The PDK used here is IHP SG13G2 with a modified .lib file: the timing, capacitance and power values were changed, while the .lef, .gds and wire RC files are unchanged. All results below are for the modified .lib, and differ from what the original PDK gives.

===== src/rtl/cal_pkg.sv =====
// Shared calendar constants for the calendar counter family.
// Includes the month-length table and a lookup helper.
package cal_pkg;

  localparam int DAYS_PER_WEEK = 7;
  localparam int MONTHS        = 12;
  localparam int HOURS         = 24;
  localparam int MINUTES       = 60;
  localparam int DOW_MIN       = 1;

  // Index 0 is January; February is the non-leap length, leap handling belongs to the parent.
  localparam logic [11:0][4:0] MONTH_DAYS = {
    5'd31, 5'd30, 5'd31, 5'd30, 5'd31, 5'd31,
    5'd30, 5'd31, 5'd30, 5'd31, 5'd28, 5'd31
  };

  function automatic logic [4:0] month_days(input logic [3:0] month_idx);
    logic [4:0] days;
    if (month_idx < 4'd12) begin
      days = MONTH_DAYS[month_idx];
    end else begin
      days = 5'd31;
    end
    return days;
  endfunction

endpackage


===== src/rtl/cal_counter.sv =====
// Cascadable calendar field counter (MIN_VAL..EMAX) with load, range check and carry chaining.
// Optional feature: define CAL_COUNTER_DOWN_EN to add the `down` port for borrow counting.
module cal_counter
  import cal_pkg::*;
#(
  parameter int WIDTH     = 3,
  parameter int MIN_VAL   = 1,
  parameter int MAX_VAL   = 7,
  parameter int USE_LIMIT = 0
) (
  input  logic             clk,
  input  logic             clear,
  input  logic             load,
  input  logic [WIDTH-1:0] data,
  input  logic             carry_in,
  input  logic [WIDTH-1:0] limit,
  input  logic             enable,
`ifdef CAL_COUNTER_DOWN_EN
  input  logic             down,
`endif
  output logic [WIDTH-1:0] value,
  output logic [WIDTH-1:0] databus,
  output logic             carry_out,
  output logic             at_max,
  output logic             load_err
);

  localparam logic [WIDTH-1:0] MIN_W = WIDTH'(MIN_VAL);
  localparam logic [WIDTH-1:0] MAX_W = WIDTH'(MAX_VAL);
  localparam logic [WIDTH-1:0] ONE_W = WIDTH'(1);

  if ((MAX_VAL > ((1 << WIDTH) - 1)) || (MIN_VAL > MAX_VAL) || (MIN_VAL < 0)) begin : g_param_check
    $error("cal_counter: require 0 <= MIN_VAL <= MAX_VAL <= 2**WIDTH-1");
  end

  logic [WIDTH-1:0] value_q, value_d;
  logic             load_err_q, load_err_d;
  logic [WIDTH-1:0] emax_s;
  logic             down_s;
  logic             wrap_s;
  logic             load_ok_s;

`ifdef CAL_COUNTER_DOWN_EN
  assign down_s = down;
`else
  assign down_s = 1'b0;
`endif

  // Effective top of range; a run-time limit is clamped into the static range.
  always_comb begin
    emax_s = MAX_W;
    if (USE_LIMIT != 0) begin
      if (limit < MIN_W) begin
        emax_s = MIN_W;
      end else if (limit > MAX_W) begin
        emax_s = MAX_W;
      end else begin
        emax_s = limit;
      end
    end else begin
      emax_s = MAX_W;
    end
  end

  // ">=" rather than "==" so a limit that drops below the held value still wraps next time.
  assign wrap_s    = down_s ? (value_q <= MIN_W) : (value_q >= emax_s);
  assign load_ok_s = (data >= MIN_W) && (data <= emax_s);

  always_comb begin
    value_d    = value_q;
    load_err_d = 1'b0;
    if (load) begin
      if (load_ok_s) begin
        value_d = data;
      end else begin
        value_d    = MIN_W;
        load_err_d = 1'b1;
      end
    end else if (carry_in) begin
      if (wrap_s) begin
        value_d = down_s ? emax_s : MIN_W;
      end else begin
        value_d = down_s ? (value_q - ONE_W) : (value_q + ONE_W);
      end
    end else begin
      value_d = value_q;
    end
  end

  always_ff @(posedge clk or posedge clear) begin
    if (clear) begin
      value_q    <= MIN_W;
      load_err_q <= 1'b0;
    end else begin
      value_q    <= value_d;
      load_err_q <= load_err_d;
    end
  end

  // Carry is suppressed while clear is active so an abandoned wrap never propagates.
  assign carry_out = ~clear & carry_in & ~load & wrap_s;
  assign at_max    = (value_q >= emax_s);
  assign databus   = value_q & {WIDTH{enable}};
  assign value     = value_q;
  assign load_err  = load_err_q;

endmodule

===== config.mk =====
export PLATFORM = ihp-sg13g2
export DESIGN_NAME = cal_counter
export DESIGN_NICKNAME = d
export VERILOG_FILES = /design/src/rtl/cal_pkg.sv /design/src/rtl/cal_counter.sv
export SDC_FILE = /design/constraint.sdc
export NUM_CORES = 1
export LEC_CHECK = 0
export BUFFER_PORTS_ARGS = -buffer_cell sg13g2_buf_2
export CORE_AREA = 25 25 88 91
export CTS_CLUSTER_DIAMETER = 30
export CTS_CLUSTER_SIZE = 6
export DETAILED_ROUTE_END_ITERATION = 7
export DIE_AREA = 0 0 113 116
export LIB_FILES = /design/modified/sg13g2_stdcell_typ_1p20V_25C.lib
export PLACE_DENSITY = 0.3
export REMOVE_ABC_BUFFERS = 1
export SYNTH_ARGS = -nofsm -noshare
export SYNTH_HDL_FRONTEND = slang
export SYNTH_SLANG_ARGS = --single-unit

===== constraint.sdc =====
create_clock -name clk -period 1 [get_ports clk]
set_input_delay 0.05 -clock clk [delete_from_list [all_inputs] [get_ports clk]]
set_output_delay 0.05 -clock clk [all_outputs]
set_load 0.02 [all_outputs]

===== ihp-sg13g2_excerpts/config.mk =====
# From ihp-sg13g2/config.mk (excerpt)
# The design's config.mk overrides what is set with ?=.
export DONT_USE_CELLS += \
sg13g2_lgcp_1 \
sg13g2_sighold \
sg13g2_slgcp_1 \
sg13g2_dfrbp_2
export CORE_MARGIN ?= 17.5
export PLACE_DENSITY ?= 0.65
export MIN_ROUTING_LAYER    ?= Metal2
export MAX_ROUTING_LAYER    ?= Metal5

===== ihp-sg13g2_excerpts/tech.lef =====
# From ihp-sg13g2/lef/sg13g2_tech.lef (excerpt)
LAYER Metal2
  TYPE ROUTING ;
  DIRECTION VERTICAL ;
  PITCH 0.48 ;
  WIDTH 0.20 ;
END Metal2
LAYER Metal3
  TYPE ROUTING ;
  DIRECTION HORIZONTAL ;
  PITCH 0.42 ;
  WIDTH 0.20 ;
END Metal3
LAYER Metal4
  TYPE ROUTING ;
  DIRECTION VERTICAL ;
  PITCH 0.48 ;
  WIDTH 0.20 ;
END Metal4
LAYER Metal5
  TYPE ROUTING ;
  DIRECTION HORIZONTAL ;
  PITCH 0.42 ;
  WIDTH 0.20 ;
END Metal5
# From ihp-sg13g2/lef/sg13g2_stdcell.lef (excerpt)
SITE CoreSite
  CLASS CORE ;
  SIZE 0.48 BY 3.78 ;
END CoreSite

===== ihp-sg13g2_excerpts/setRC.tcl =====
# From ihp-sg13g2/setRC.tcl (excerpt)
# Resistance in kohm and capacitance in pF, per um of wire. Final timing uses extracted values instead.
set_layer_rc -layer Metal2 -resistance 2.53519E-03 -capacitance 1.69121E-04
set_layer_rc -layer Metal3 -resistance 1.54329E-03 -capacitance 1.82832E-04
set_layer_rc -layer Metal4 -resistance 6.31424E-04 -capacitance 1.66454E-04
set_layer_rc -layer Metal5 -resistance 6.84051E-04 -capacitance 8.57431E-05
set_wire_rc -signal -resistance 2.07259E-03 -capacitance 1.73072E-04
set_wire_rc -clock -resistance 2.48603E-03 -capacitance 1.44812E-04

===== ihp-sg13g2_excerpts/modified/cells.lib =====
/* modified .lib: these are not the original PDK's values */
/* An excerpt, not the whole library; the values are the modified ones that the flow read. It holds,
   for a selection of cell families, the type with the most instances after synthesis of run 1. It
   also covers part of the worst setup path after synthesis of run 1. Delay tables are given for
   some arcs of that path, cut to the rows and columns near its slews and loads. Where several
   tables fit an arc's edges, the slowest sets its delay; tables that set no delay on this path are
   left out. Further tables are examples, with their first few index points only. Other cells,
   attributes and tables are omitted. */
/* /design/modified/sg13g2_stdcell_typ_1p20V_25C.lib (modified) */
library (sg13g2_stdcell_typ_1p20V_25C) {
  delay_model : table_lookup;
  capacitive_load_unit (1,pf);
  leakage_power_unit : "1pW";
  time_unit : "1ns";
  voltage_unit : "1V";
  nom_voltage : 1.2;
  power_lut_template (POWER_7x7ds1) {
    variable_1 : input_transition_time;
    variable_2 : total_output_net_capacitance;
  }
  lu_table_template (TIMING_DELAY_7x7ds1) {
    variable_1 : input_net_transition;
    variable_2 : total_output_net_capacitance;
  }
  power_lut_template (passive_POWER_7x1ds1) {
    variable_1 : input_transition_time;
  }
  cell (sg13g2_a21o_1) {
    area : 12.7008;
    cell_leakage_power : 348.251;
    pin (X) {
      direction : "output";
      function : "((A1*A2)+B1)";
      timing () {
        related_pin : "A1";
        timing_sense : positive_unate;
        timing_type : combinational;
        cell_rise (TIMING_DELAY_7x7ds1) {
          index_1 ("0.0186, 0.0966, 0.174");
          index_2 ("0.001, 0.0234, 0.039");
          values ( \
            "0.111461, 0.209015, 0.269753", \
            "0.160967, 0.258693, 0.319402", \
            "0.196052, 0.295328, 0.356084" \
          );
        }
      }
    }
    pin (A1) {
      direction : "input";
      capacitance : 0.00203818;
    }
    pin (A2) {
      direction : "input";
      capacitance : 0.00210551;
    }
    pin (B1) {
      direction : "input";
      capacitance : 0.00197372;
    }
  }
  cell (sg13g2_and2_1) {
    area : 9.072;
    cell_leakage_power : 192.654;
    pin (X) {
      direction : "output";
      function : "(A*B)";
      timing () {
        related_pin : "A";
        timing_sense : positive_unate;
        timing_type : combinational;
        cell_rise (TIMING_DELAY_7x7ds1) {
          index_1 ("0.0186, 0.0966, 0.174");
          index_2 ("0.001, 0.0234");
          values ( \
            "0.0822089, 0.167502", \
            "0.122124, 0.208624", \
            "0.148318, 0.235842" \
          );
        }
      }
      internal_power () {
        related_pin : "B";
        rise_power (POWER_7x7ds1) {
          index_1 ("0.0186, 0.0966");
          index_2 ("0.001, 0.0234");
          values ( \
            "0.00921768, 0.00969244", \
            "0.00892687, 0.00935186" \
          );
        }
      }
    }
    pin (A) {
      direction : "input";
      capacitance : 0.00195777;
    }
    pin (B) {
      direction : "input";
      capacitance : 0.00195281;
    }
  }
  cell (sg13g2_dfrbpq_1) {
    area : 48.9888;
    cell_leakage_power : 801.51;
    pin (Q) {
      direction : "output";
      function : "IQ";
      timing () {
        related_pin : "CLK";
        timing_sense : non_unate;
        timing_type : rising_edge;
        cell_rise (TIMING_DELAY_7x7ds1) {
          index_1 ("0.0186, 0.0966");
          index_2 ("0.0234, 0.039, 0.0648");
          values ( \
            "0.245927, 0.294008, 0.373784", \
            "0.288269, 0.336479, 0.415857" \
          );
        }
      }
    }
    pin (CLK) {
      direction : "input";
      capacitance : 0.00224344;
      internal_power () {
        rise_power (passive_POWER_7x1ds1) {
          index_1 ("0.0186, 0.0966, 0.174");
          values ( \
            "0.0106049, 0.0102341, 0.0102594" \
          );
        }
      }
    }
    pin (D) {
      direction : "input";
      capacitance : 0.00114989;
    }
    pin (RESET_B) {
      direction : "input";
      capacitance : 0.00412019;
    }
    ff (IQ,IQN) {
      clear : "RESET_B'";
      clocked_on : "CLK";
      next_state : "D";
    }
  }
  cell (sg13g2_inv_1) {
    area : 5.4432;
    cell_leakage_power : 97.0249;
    pin (Y) {
      direction : "output";
      function : "!(A)";
      timing () {
        related_pin : "A";
        timing_sense : negative_unate;
        timing_type : combinational;
        cell_rise (TIMING_DELAY_7x7ds1) {
          index_1 ("0.0186, 0.0966, 0.174");
          index_2 ("0.001, 0.0234");
          values ( \
            "0.0187139, 0.0772562", \
            "0.0362484, 0.115915", \
            "0.045008, 0.146537" \
          );
        }
      }
    }
    pin (A) {
      direction : "input";
      capacitance : 0.00186384;
    }
  }
  cell (sg13g2_mux2_1) {
    area : 18.144;
    cell_leakage_power : 379.362;
    pin (X) {
      direction : "output";
      function : "(!S*A0)+(S*A1)";
      timing () {
        related_pin : "A0";
        timing_sense : positive_unate;
        timing_type : combinational;
        cell_rise (TIMING_DELAY_7x7ds1) {
          index_1 ("0.0186, 0.0966, 0.174");
          index_2 ("0.001, 0.0234");
          values ( \
            "0.108867, 0.206182", \
            "0.157805, 0.255578", \
            "0.191107, 0.290111" \
          );
        }
      }
    }
    pin (A0) {
      direction : "input";
      capacitance : 0.00241908;
    }
    pin (A1) {
      direction : "input";
      capacitance : 0.00250961;
    }
    pin (S) {
      direction : "input";
      capacitance : 0.00439377;
    }
  }
  cell (sg13g2_nand2_1) {
    area : 7.2576;
    cell_leakage_power : 109.682;
    pin (Y) {
      direction : "output";
      function : "!(A*B)";
    }
    pin (A) {
      direction : "input";
      capacitance : 0.00202015;
    }
    pin (B) {
      direction : "input";
      capacitance : 0.00208468;
    }
  }
  cell (sg13g2_nand3b_1) {
    area : 12.7008;
    pin (Y) {
      direction : "output";
      function : "!(!A_N*B*C)";
      timing () {
        related_pin : "C";
        timing_sense : negative_unate;
        timing_type : combinational;
        cell_fall (TIMING_DELAY_7x7ds1) {
          index_1 ("0.0966, 0.174");
          index_2 ("0.001, 0.0234");
          values ( \
            "0.118458, 0.315462", \
            "0.141683, 0.351709" \
          );
        }
      }
    }
    pin (A_N) {
      direction : "input";
      capacitance : 0.00155579;
    }
    pin (B) {
      direction : "input";
      capacitance : 0.00208116;
    }
    pin (C) {
      direction : "input";
      capacitance : 0.00209289;
    }
  }
  cell (sg13g2_nor4_1) {
    area : 10.8864;
    cell_leakage_power : 208.502;
    pin (Y) {
      direction : "output";
      function : "!(A+B+C+D)";
      timing () {
        related_pin : "A";
        timing_sense : negative_unate;
        timing_type : combinational;
        cell_rise (TIMING_DELAY_7x7ds1) {
          index_1 ("0.0186, 0.0966, 0.174");
          index_2 ("0.001, 0.0234, 0.039");
          values ( \
            "0.132092, 0.436166, 0.645206", \
            "0.160924, 0.465887, 0.675456", \
            "0.180134, 0.487899, 0.697883" \
          );
        }
      }
      internal_power () {
        related_pin : "D";
        rise_power (POWER_7x7ds1) {
          index_1 ("0.0186, 0.0966");
          index_2 ("0.001, 0.0234");
          values ( \
            "0.00518749, 0.00562926", \
            "0.00494421, 0.00529639" \
          );
        }
      }
    }
    pin (A) {
      direction : "input";
      capacitance : 0.00259847;
    }
    pin (B) {
      direction : "input";
      capacitance : 0.00261261;
    }
    pin (C) {
      direction : "input";
      capacitance : 0.00258593;
    }
    pin (D) {
      direction : "input";
      capacitance : 0.00246435;
    }
  }
  cell (sg13g2_o21ai_1) {
    area : 9.072;
    cell_leakage_power : 200.091;
    pin (Y) {
      direction : "output";
      function : "!((A1+A2)*B1)";
      timing () {
        related_pin : "A2";
        timing_sense : negative_unate;
        timing_type : combinational;
        cell_rise (TIMING_DELAY_7x7ds1) {
          index_1 ("0.0186, 0.0966");
          index_2 ("0.001, 0.0234");
          values ( \
            "0.0748593, 0.276946", \
            "0.112509, 0.32255" \
          );
        }
      }
    }
    pin (A1) {
      direction : "input";
      capacitance : 0.00306811;
    }
    pin (A2) {
      direction : "input";
      capacitance : 0.00303995;
    }
    pin (B1) {
      direction : "input";
      capacitance : 0.00292076;
    }
  }
  cell (sg13g2_xnor2_1) {
    area : 14.5152;
    cell_leakage_power : 418.749;
    pin (Y) {
      direction : "output";
      function : "!(A^B)";
    }
    pin (A) {
      direction : "input";
      capacitance : 0.00393525;
    }
    pin (B) {
      direction : "input";
      capacitance : 0.00356182;
    }
  }
  cell (sg13g2_xor2_1) {
    area : 14.5152;
    pin (X) {
      direction : "output";
      function : "(A^B)";
      timing () {
        related_pin : "B";
        timing_sense : positive_unate;
        timing_type : combinational;
        when : "!A";
        cell_fall (TIMING_DELAY_7x7ds1) {
          index_1 ("0.0186, 0.0966, 0.174");
          index_2 ("0.001, 0.0234, 0.039");
          values ( \
            "0.106063, 0.185858, 0.231958", \
            "0.146953, 0.22864, 0.275134", \
            "0.174797, 0.258539, 0.30559" \
          );
        }
      }
    }
    pin (A) {
      direction : "input";
      capacitance : 0.00402169;
    }
    pin (B) {
      direction : "input";
      capacitance : 0.00359493;
    }
  }
}

(results with the modified .lib)
== The excerpt's cells in the synthesized netlist of run 1 ==
{| class="wikitable"
|+ Cells by type
! library cell !! count !! area (um^2)
|-
| dfrbpq_1 || 4 || 196.0
|-
| and2_1 || 3 || 27.2
|-
| inv_1 || 3 || 16.3
|-
| nor4_1 || 2 || 21.8
|-
| o21ai_1 || 2 || 18.1
|-
| nand2_1 || 2 || 14.5
|-
| mux2_1 || 1 || 18.1
|-
| xnor2_1 || 1 || 14.5
|-
| xor2_1 || 1 || 14.5
|-
| a21o_1 || 1 || 12.7
|-
| nand3b_1 || 1 || 12.7
|-
| types not in the excerpt (5) || 6 || 56.2
|-
| total || 27 || 422.8
|}

== Slew, load and delay along the worst setup path after synthesis of run 1 ==
OpenSTA, ideal clock, no wires.

* Path type: reg2reg
* Launch clock arrival: 0.0000 ns

{| class="wikitable"
|+ Arcs
! library cell !! timing arc !! edge in and out !! input slew (ns) !! output load (pF) !! arc delay (ns) !! arrival at the output (ns)
|-
| dfrbpq_1 || CLK -> Q || rise -> rise || 0.0000 || 0.0321 || 0.2626 || 0.2626
|-
| nand3b_1 || C -> Y || rise -> fall || 0.1532 || 0.0035 || 0.1588 || 0.4215
|-
| xor2_1 || B -> X || fall -> fall || 0.0923 || 0.0029 || 0.1515 || 0.5730
|-
| o21ai_1 || A2 -> Y || fall -> rise || 0.0685 || 0.0011 || 0.1003 || 0.6732
|}

* Arrival: 0.6732 ns
* Required time: 0.8528 ns
* Path slack: 0.1795 ns

(results with the modified .lib)
==> results of run 1 <==
## sequential cells by signal (all words and copies together) (netlist names)
| register | count |
|---|---|
| value | 3 |
| load_err | 1 |
## report_power, final
group	total (uW)	switching [uW]	internal [uW]
logic	123	57.2	66.1
clock network	95.9	36.1	59.4
registers	246	15.2	231
total	465	108	357
## cells in the final DEF (no fill, tap or decap), types with 2 or more instances in the layout
cell type	n
nor4_1	2
inv_1	3
buf_2	19
and2_1	3
o21ai_1	2
buf_1	4
nor2_1	2
dfrbpq_1	3
## cell type report
type,instances,area [sq um],area share [%]
Sequential cell,4,198,31.4
Timing Repair Buffer,20,174,27.7
Clock buffer,3,27.2,4.32
Inverter,3,16.3,2.59
Multi-Input combinational cell,20,214,34.0
## per-stage QoR
stage	util [%]	hold slack [ns]	cells	setup WS, ns	power (uW)
2_1_floorplan	-	0.113	27	0.180	310
3_3_place_gp	14.5	0.211	45	0.153	370
3_5_place_dp	14.5	0.208	45	0.157	370
4_1_cts	15.2	0.0329	48	0.0275	464
5_1_grt	15.7	0.0407	50	0.0322	492
6_report	15.7	0.0329	50	0.0780	465
## kinds of logic (layout without fill, tap and decap cells)
family,count (synthesis),count (layout),synth area share (%)
buf+inv,3,26,3.86
xor+xnor,2,2,6.87
compound gates,3,3,7.30
mux,1,1,4.29
flops,4,4,46.4
simple gates,14,14,31.3
## critical path: stages, from the launching register on
cell and delay [ns]:
dfrbpq_1 0.21, nand2b_2 0.16, nor4_1 0.16, buf_2 0.17
## repair_timing
action | CTS | global route
setup buffers | 0 | 2
endpoints found under the setup margin | 0 | 2
hold endpoints to repair | 0 | 0
gates resized for setup | 0 | 2
## path summary, 6_finish.rpt
check / startpoint / endpoint / slack (ns) / cells past startpoint
min: data[0] / load_err / 0.03 / 2
min in group asynchronous: clear / value[1] / 0.17 / 2
max: value[0] / carry_out / 0.08 / 3
max in group asynchronous: clear / load_err / 0.81 / 2
min reg2reg: value[2] / value[2] / 0.50 / 2
max reg2reg: value[0] / value[1] / 0.11 / 4
## layer usage
metal / global-route usage, % / vias to the layer above / wire length (um)
Metal2: 4.29 / 93 / 831
Metal4: 0 / 0 / 0
Metal3: 1.99 / 0 / 481
Metal1: - / 138 / -
Metal5: 0 / - / 0
==> reports/results.ini, run 1 <==
[layout]
layout-drive-gt1-share_pct = 44.0
syn_to_final_growth_pct = 48.9
design_area_sq_um = 630
antenna_cells = 0
nNetsFinal = 63
n_fill_cell = 311

[sta]
fanout_violations = 0
relSlewSlack_pct = 94.6
fin_crit_sh_pct = 92.2
setup_violations = 0
fin_tns_setup_ns = 0
period_minus_slack_ns = 0.922
final.setup_skew_ns = 0.000135
hold_viol = 0
tightest_slew_ns = 0.137
fmax_ghz = 1.08
rsz0062_at_grt = no
slew_viol_final = 0

[global_routing]
grt_max_degree = 7
antenna_found_initial = 0
grt_usage_pct = 1.51
grt_pass1_vias = 242
overflow = 0
grt_pass1_wl_mm = 1.92

[power_and_ir_drop]
ir_drop_mv = 2.47
p_per_area_nw_per_um2 = 739
leakagePower_uw = 0.398

[yosys]
yosys_warnings = 1
ys_seq_elements = 4
yosysTopAreaCellShare_pct = 46.4
synth_commonest_cells = 4 x dfrbpq_1, 3 x and2_1, 3 x inv_1
ys_seq_area_share_pct = 46.4
synth_cell_types = 16
syn_avg_cell_area_sq_um = 15.7
yosysMostFrequentCell = dfrbpq_1
synthCells = 27
synth_area_leaders = dfrbpq_1 46%, and2_1 6.4%, nor4_1 5.2%
yosysTopAreaCell = dfrbpq_1
netlist_area_sq_um = 423
ys.flop_type = dfrbpq_1

[detailed_routing]
ant_nets = 0
avgViaCountPerCell = 4.62
routed_wl_mm = 1.31
vias = 231
drc = 0
drt_iter0_drc = 16
routedWlPerCell_um = 26.3
first_pass_iters = 4

[worst_setup_path]
crit_required_ns = 0.95
crit_arrival_ns = 0.87
cp-end-kind = output pin
cp-start-kind = flip-flop
worstSetupPathType = flip-flop to output pin
cp_max_fo = 4

[die]
floorplan.rows = 17
start_util_pct = 10.5
fp.dieH_um = 116
dieArea_sq_um = 13100
core_sq_um = 4010
num_io_pins = 20
tap_cells = 0
die_w_um = 113

[clock_network]
clock_sinks = 4
cts_tree = built
cts_buffers = 3
cts_root_buffer = buf_2
clkTransAtPathRegs_ns = 0.03
cts_buffer_depth = 2
cts_hold_buf = 0
h-tree-depth = 1
clk_latency_ns = 0.16

[status]
status = completed

[place]
place_area_sq_um = 582
place.gp.congestion = 0.475
place_hpwl_mm = 1.12
port_buffers = 16

[min_path]
min_path_type = input port to flip-flop

[run]
cap_violations = 0

(Power assumes the default switching activity.)
==> run 2, diff against run 1 <==
--- a/config.mk
+++ b/config.mk
@@ -13,7 +13,6 @@
 export DIE_AREA = 0 0 113 116
 export LIB_FILES = /design/modified/sg13g2_stdcell_typ_1p20V_25C.lib
 export PLACE_DENSITY = 0.3
-export REMOVE_ABC_BUFFERS = 1
 export SYNTH_ARGS = -nofsm -noshare
 export SYNTH_HDL_FRONTEND = slang
 export SYNTH_SLANG_ARGS = --single-unit
==> constraint.sdc (replaced) <==
create_clock -name clk -period 0.9 [get_ports clk]
set_input_delay 0.045 -clock clk [delete_from_list [all_inputs] [get_ports clk]]
set_output_delay 0.045 -clock clk [all_outputs]
set_load 0.02 [all_outputs]
(results with the modified .lib)
==> run 2 against run 1 <==
Compared with the run above: sequential power is 12% higher; cell area stayed put; setup slack worse by 0.067 ns; register-to-register slack worse by 0.099 ns; clock skew is 0.00096 ns higher; global-route usage stayed put; first-iteration DRC count is 19% lower; die area stayed put; critical path type is now flip-flop to flip-flop; largest cell class unchanged; largest power group unchanged; highest routed layer unchanged.
==> reports/results.ini, run 2 (synthesis results as in run 1) <==
[worst_setup_path]
worstSetupPathType = flip-flop to flip-flop
cp_cell_sequence = nand2b_2 > buf_2 > xnor2_1 > mux2_1
rr_startpoint = value[0]
cp-start-kind = flip-flop
crit_required_ns = 0.93  ; -0.02 ns
r2r-end = value[1]
reg2regPathDepth = 4  ; unchanged
cp-end-kind = flip-flop
crit_slowest_cell = dfrbpq_2
slowest_delay_ns = 0.21  ; about the same
r2r_setup_slack_ns = 0.01  ; -0.10 ns
cp_max_fo = 4  ; unchanged
crit_arrival_ns = 0.92  ; +0.05 ns

[layout]
register_area_sq_um = 200  ; +0.92%
syn_to_final_growth_pct = 48.9  ; unchanged
nNetsFinal = 61  ; -3.2%
largest_reg_flops = 3  ; unchanged
layout_common_cells = 20 x buf_2, 3 x inv_1, 3 x and2_1
final_common_cell = buf_2
n_fill_cell = 308  ; -0.96%
antenna_cells = 0  ; unchanged
design_area_sq_um = 630  ; unchanged
finalNonFillerCells = 48  ; -4.0%
layout-drive-gt1-share_pct = 52.1  ; +8.1 points
multi_input_area_sq_um = 225  ; +5.1%
fin_util_pct = 15.7  ; unchanged

[sta]
fanout_violations = 0  ; unchanged
fin_crit_sh_pct = 98.7
relSlewSlack_pct = 95.5  ; +0.95 points
tightest_slew_ns = 0.113  ; -0.0237 ns
hold_viol = 0  ; unchanged
final.setup_skew_ns = 0.00109  ; +0.000957 ns
setup_violations = 0  ; unchanged
slew_viol_final = 0  ; unchanged
fmax_ghz = 1.13
period_minus_slack_ns = 0.889
fin_tns_setup_ns = 0  ; unchanged
rsz0062_at_grt = yes

[detailed_routing]
avgViaCountPerCell = 4.46  ; -3.5%
first_pass_iters = 2  ; -2
routed_wl_mm = 1.26  ; -4.4%
ant_nets = 0  ; unchanged
drc = 0  ; unchanged
vias = 214  ; -7.4%
routedWlPerCell_um = 26.1  ; -0.43%
drt_iter0_drc = 13  ; -3

[global_routing]
grt_pass1_wl_mm = 1.91  ; -0.73%
grt_usage_pct = 1.51  ; unchanged
grt_max_degree = 7  ; unchanged
grt_pass1_vias = 242  ; unchanged
antenna_found_initial = 0  ; unchanged
overflow = 0  ; unchanged

[die]
dieArea_sq_um = 13100  ; unchanged
floorplan.rows = 17  ; unchanged
die_w_um = 113  ; unchanged
tap_cells = 0  ; unchanged
core_sq_um = 4010  ; unchanged
start_util_pct = 10.5  ; unchanged
num_io_pins = 20  ; unchanged
fp.dieH_um = 116  ; unchanged

[run]
cap_violations = 0  ; unchanged

[min_path]
holdPathEnd = load_err
min-delay-start = data[0]
min_path_type = input port to flip-flop
hold_path_depth = 2  ; unchanged

[place]
port_buffers = 16  ; unchanged
place_area_sq_um = 575  ; -1.2%
place_hpwl_mm = 1.10  ; -1.7%
placed_cells = 44  ; -2.2%
place.gp.congestion = 0.476  ; +0.11%

[status]
status = completed

[power_and_ir_drop]
finalPower_uw = 511  ; +9.8%
p_per_area_nw_per_um2 = 812  ; +9.8%
leakagePower_uw = 0.398  ; +0.19%
ir_drop_mv = 4.06  ; +65%

[clock_network]
clock_sinks = 4  ; unchanged
cts_hold_buf = 0  ; unchanged
clk_latency_ns = 0.16  ; about the same
clkTransAtPathRegs_ns = 0.03  ; about the same
cts_root_buffer = buf_2
h-tree-depth = 1  ; unchanged
cts_buffer_depth = 2  ; unchanged
cts_tree = built
cts_buffers = 3  ; unchanged

[yosys]
synth_nets = 38

[run 2: changes by cell type in the layout (fill, tap and decap cells not counted), sizes merged]
cell  delta
buf      -2
[run 2: critical path: cells and delay by family (launching register included)]
family                    cells  cell delay, ns
xor gates and xnor gates      1            0.12
and+or+nand+nor               1            0.16
muxes                         1            0.16
DFF                           1            0.21
buffers and inverters         1            0.11
[run 2: how the worst max path moves through the flow]
stage               startpoint        to  depth (start not counted)
floorplan             value[1]  value[2]                          3
global placement      value[0]  value[1]                          3
detailed placement    value[0]  value[1]                          3
CTS                   value[0]  value[1]                          4
global route          value[0]  value[1]                          4
finish                value[0]  value[1]                          4
[run 2: layer usage]
layer	vias up	global-route usage (%)	wire (um)
Metal1	134	-	-
Metal5	-	0	0
Metal2	80	4.43	853
Metal4	0	0	0
Metal3	0	1.88	401
[run 2: per-stage QoR]
stage          setup WS (ns)  hold WS, ns
2_1_floorplan         0.0795        0.108
3_3_place_gp          0.0501        0.205
3_5_place_dp          0.0618        0.201
4_1_cts            -0.000503       0.0249
5_1_grt              -0.0398       0.0287
6_report              0.0113       0.0275
[run 2: power by group]
group | internal [uW] | switching, uW | total, uW
clock | 65.9 | 36.1 | 102
combinational | 70.9 | 62.6 | 133
sequential | 258 | 16.8 | 275
total | 395 | 115 | 511
[run 2: area by class of cell]
type                    count  share of cell area [%]
multi-input cells          20                    35.7
repair buffers             18                    25.6
flip-flops and latches      4                    31.7
clock buffers               3                    4.32
inverters                   3                    2.59
[run 2: what timing repair did]
| action | CTS | global route |
|---|---|---|
| endpoints found under the hold margin | 0 | 0 |
| setup buffers | 1 | 0 |
| resized for setup | 4 | 1 |
| endpoints found under the setup margin | 1 | 4 |
| gates cloned | 0 | 0 |
| pin swaps | 0 | 1 |
==> run 3, diff against run 2 <==
==> constraint.sdc (replaced) <==
create_clock -name clk -period 0.9 [get_ports clk]
set_input_delay 0.045 -clock clk [delete_from_list [all_inputs] [get_ports clk]]
set_output_delay 0.045 -clock clk [all_outputs]
set_load 0.1 [all_outputs]
(results with the modified .lib)
==> run 3 against run 2 <==
Compared with the run above: the flow now finishes with violations (setup timing); non-clock buffer count grew 5; critical endpoint is now carry_out; sequential share of layout area shrank 4.2 points; clock power is essentially flat; wire length grew 5.9%; cell area grew 16%; via count grew 17%; cell count grew 10%; worst hold slack lost 0.00077 ns; combinational power grew 130%.
==> reports/results.ini, run 3 (synthesis results as in run 1) <==
[worst_setup_path]
path_buf_inv = 1  ; unchanged
cp-end-kind = output pin
crit_slowest_cell = dfrbpq_2
slowest_delay_ns = 0.23  ; +0.02 ns
crit_required_ns = 0.85  ; -0.08 ns
crit_arrival_ns = 0.86  ; -0.06 ns
worstSetupPathType = flip-flop to output pin
cp-start-kind = flip-flop
cp_cell_sequence = nand2_2 > nor4_2 > buf_8
cp_max_fo = 5  ; +1
critPathTopFamily = simple AND/OR/NAND/NOR gates

[die]
num_io_pins = 20  ; unchanged
fp.dieH_um = 116  ; unchanged
dieArea_sq_um = 13100  ; unchanged
die_w_um = 113  ; unchanged
start_util_pct = 10.5  ; unchanged
tap_cells = 0  ; unchanged
core_sq_um = 4010  ; unchanged
floorplan.rows = 17  ; unchanged

[layout]
final_common_cell = buf_2
largest_reg_flops = 3  ; unchanged
design_area_sq_um = 733  ; +16%
syn_to_final_growth_pct = 73.4
nNetsFinal = 66  ; +8.2%
layout-drive-gt1-share_pct = 52.8  ; +0.75 points
layout_common_cells = 14 x buf_2, 6 x buf_1
antenna_cells = 0  ; unchanged
finalNonFillerCells = 53  ; +10%

[sta]
period_minus_slack_ns = 0.904  ; +0.0154 ns
setup_violations = 1  ; +1
fin_tns_setup_ns = -0.00415  ; -0.00415 ns
tightest_slew_ns = 0.263  ; +0.150 ns
rsz0062_at_grt = yes
relSlewSlack_pct = 89.5  ; -6.0 points
slew_viol_final = 0  ; unchanged
fmax_ghz = 1.11  ; -1.7%
hold_viol = 0  ; unchanged
final.setup_skew_ns = 0.000990  ; -0.000101 ns
setup_ws_ns = -0.00415  ; -0.0154 ns
fanout_violations = 0  ; unchanged
fin_crit_sh_pct = 100  ; +1.7 points

[clock_network]
clock_sinks = 4  ; unchanged
cts_buffer_depth = 2  ; unchanged
cts_tree = built
cts_buffers = 3  ; unchanged
clk_latency_ns = 0.16  ; about the same
h-tree-depth = 1  ; unchanged
clkTransAtPathRegs_ns = 0.03  ; about the same
cts_root_buffer = buf_2

[status]
status = finished with violations
violations = setup timing

[power_and_ir_drop]
switchingPower_uw = 244  ; +110%
ir_drop_mv = 1.96  ; -52%
seqPwrFrac_pct = 40.3  ; -14 points
p_int_uw = 432  ; +9.4%
power_frac_comb_pct = 44.7  ; +19 points
leakagePower_uw = 0.392  ; -1.7%
finalPower_uw = 676  ; +32%
p_per_area_nw_per_um2 = 923  ; +14%
power_frac_clock_pct = 15.0  ; -5.0 points
p_sw_share_pct = 36.0  ; +13 points

[global_routing]
grt_max_degree = 6  ; -1
overflow = 0  ; unchanged
antenna_found_initial = 0  ; unchanged
grt_usage_pct = 1.50  ; -0.016 points
grt_pass1_wl_mm = 1.99  ; +4.1%
grt_pass1_vias = 293  ; +21%

[min_path]
min_path_type = input port to flip-flop

[place]
dpl_worst_slack_ns = -0.0263  ; -0.0881 ns
place.gp.congestion = 0.504  ; +5.9%
placed_cells = 46  ; +4.5%
place_hpwl_mm = 1.15  ; +4.7%
place_area_sq_um = 613  ; +6.6%
port_buffers = 16  ; unchanged

[detailed_routing]
ant_nets = 0  ; unchanged
dr_wl_metal3_um = 555  ; +38%
avgViaCountPerCell = 4.72  ; +5.8%
first_pass_iters = 2  ; unchanged
routed_wl_mm = 1.33  ; +5.9%
drc = 0  ; unchanged
vias = 250  ; +17%
wirelength_metal2_um = 774  ; -9.3%
drt_iter0_drc = 10  ; -3
routedWlPerCell_um = 25.1  ; -4.1%
wl_metal4_um = 0  ; unchanged

[yosys]
synth_nets = 38  ; unchanged

[run]
cap_violations = 0  ; unchanged

run 3: cell count changes in the layout (fill, tap and decap cells not counted):
cell and delta:
buf_2 -6, buf_1 +5, buf_4 +3, buf_8 +3, and2_1 -1, and2_2 +1, dfrbpq_1 -1, dfrbpq_2 +1
nor2b_1 -1, nor2b_2 +1
run 3: worst reg2reg max path, stage by stage, from the launching register on:
cell	delay, ns
dfrbpq_2	0.21
nand2b_2	0.16
buf_1	0.11
xnor2_1	0.13
mux2_1	0.17
run 3: area by class of cell:
class                      instances  area, sq um
fill                             305         3280
timing repair buffer              23          258
multi-input combinational         20          230
sequential                         4          201
clock buffer                       3         27.2
inverter                           3         16.3
run 3: final timing paths:
path                          start        end  cells after the start  slack (ns)
setup / recovery           value[1]  carry_out                      3      -0.004
min in group asynchronous     clear   value[1]                      2        0.17
max in group asynchronous     clear   value[2]                      2        0.71
hold / removal              data[0]   load_err                      2        0.03
setup reg to reg           value[0]   value[1]                      4      -0.004
hold reg to reg            value[1]   value[2]                      3        0.52
run 3: through the flow:
step / util [%] / hold slack [ns]
5_1_grt: 18.3 / 0.0214
3_3_place_gp: 15.3 / 0.203
4_1_cts: 17.6 / 0.0266
3_5_place_dp: 15.3 / 0.202
6_report: 18.3 / 0.0267
2_1_floorplan: - / 0.108
run 3: repair_timing:
item | in CTS | in global routing
resized for setup | 6 | 4
setup buffers | 4 | 0
pin swaps | 1 | 2
endpoints found under the setup margin | 2 | 7
hold buffers | 0 | 0
run 3: routing by layer:
metal   track usage, %  part of all wire [%]
Metal3            2.18                    42
Metal4               0                     0
Metal5               0                     0
Metal2            3.97                    58
run 3: power by group through the flow:
stage,combinational (uW),sequential (uW),clock (uW)
final,303,272,101
after global routing,320,275,117
after CTS,295,273,104
after detailed placement,268,278,0
after global placement,270,278,0
after floorplan,146,330,0
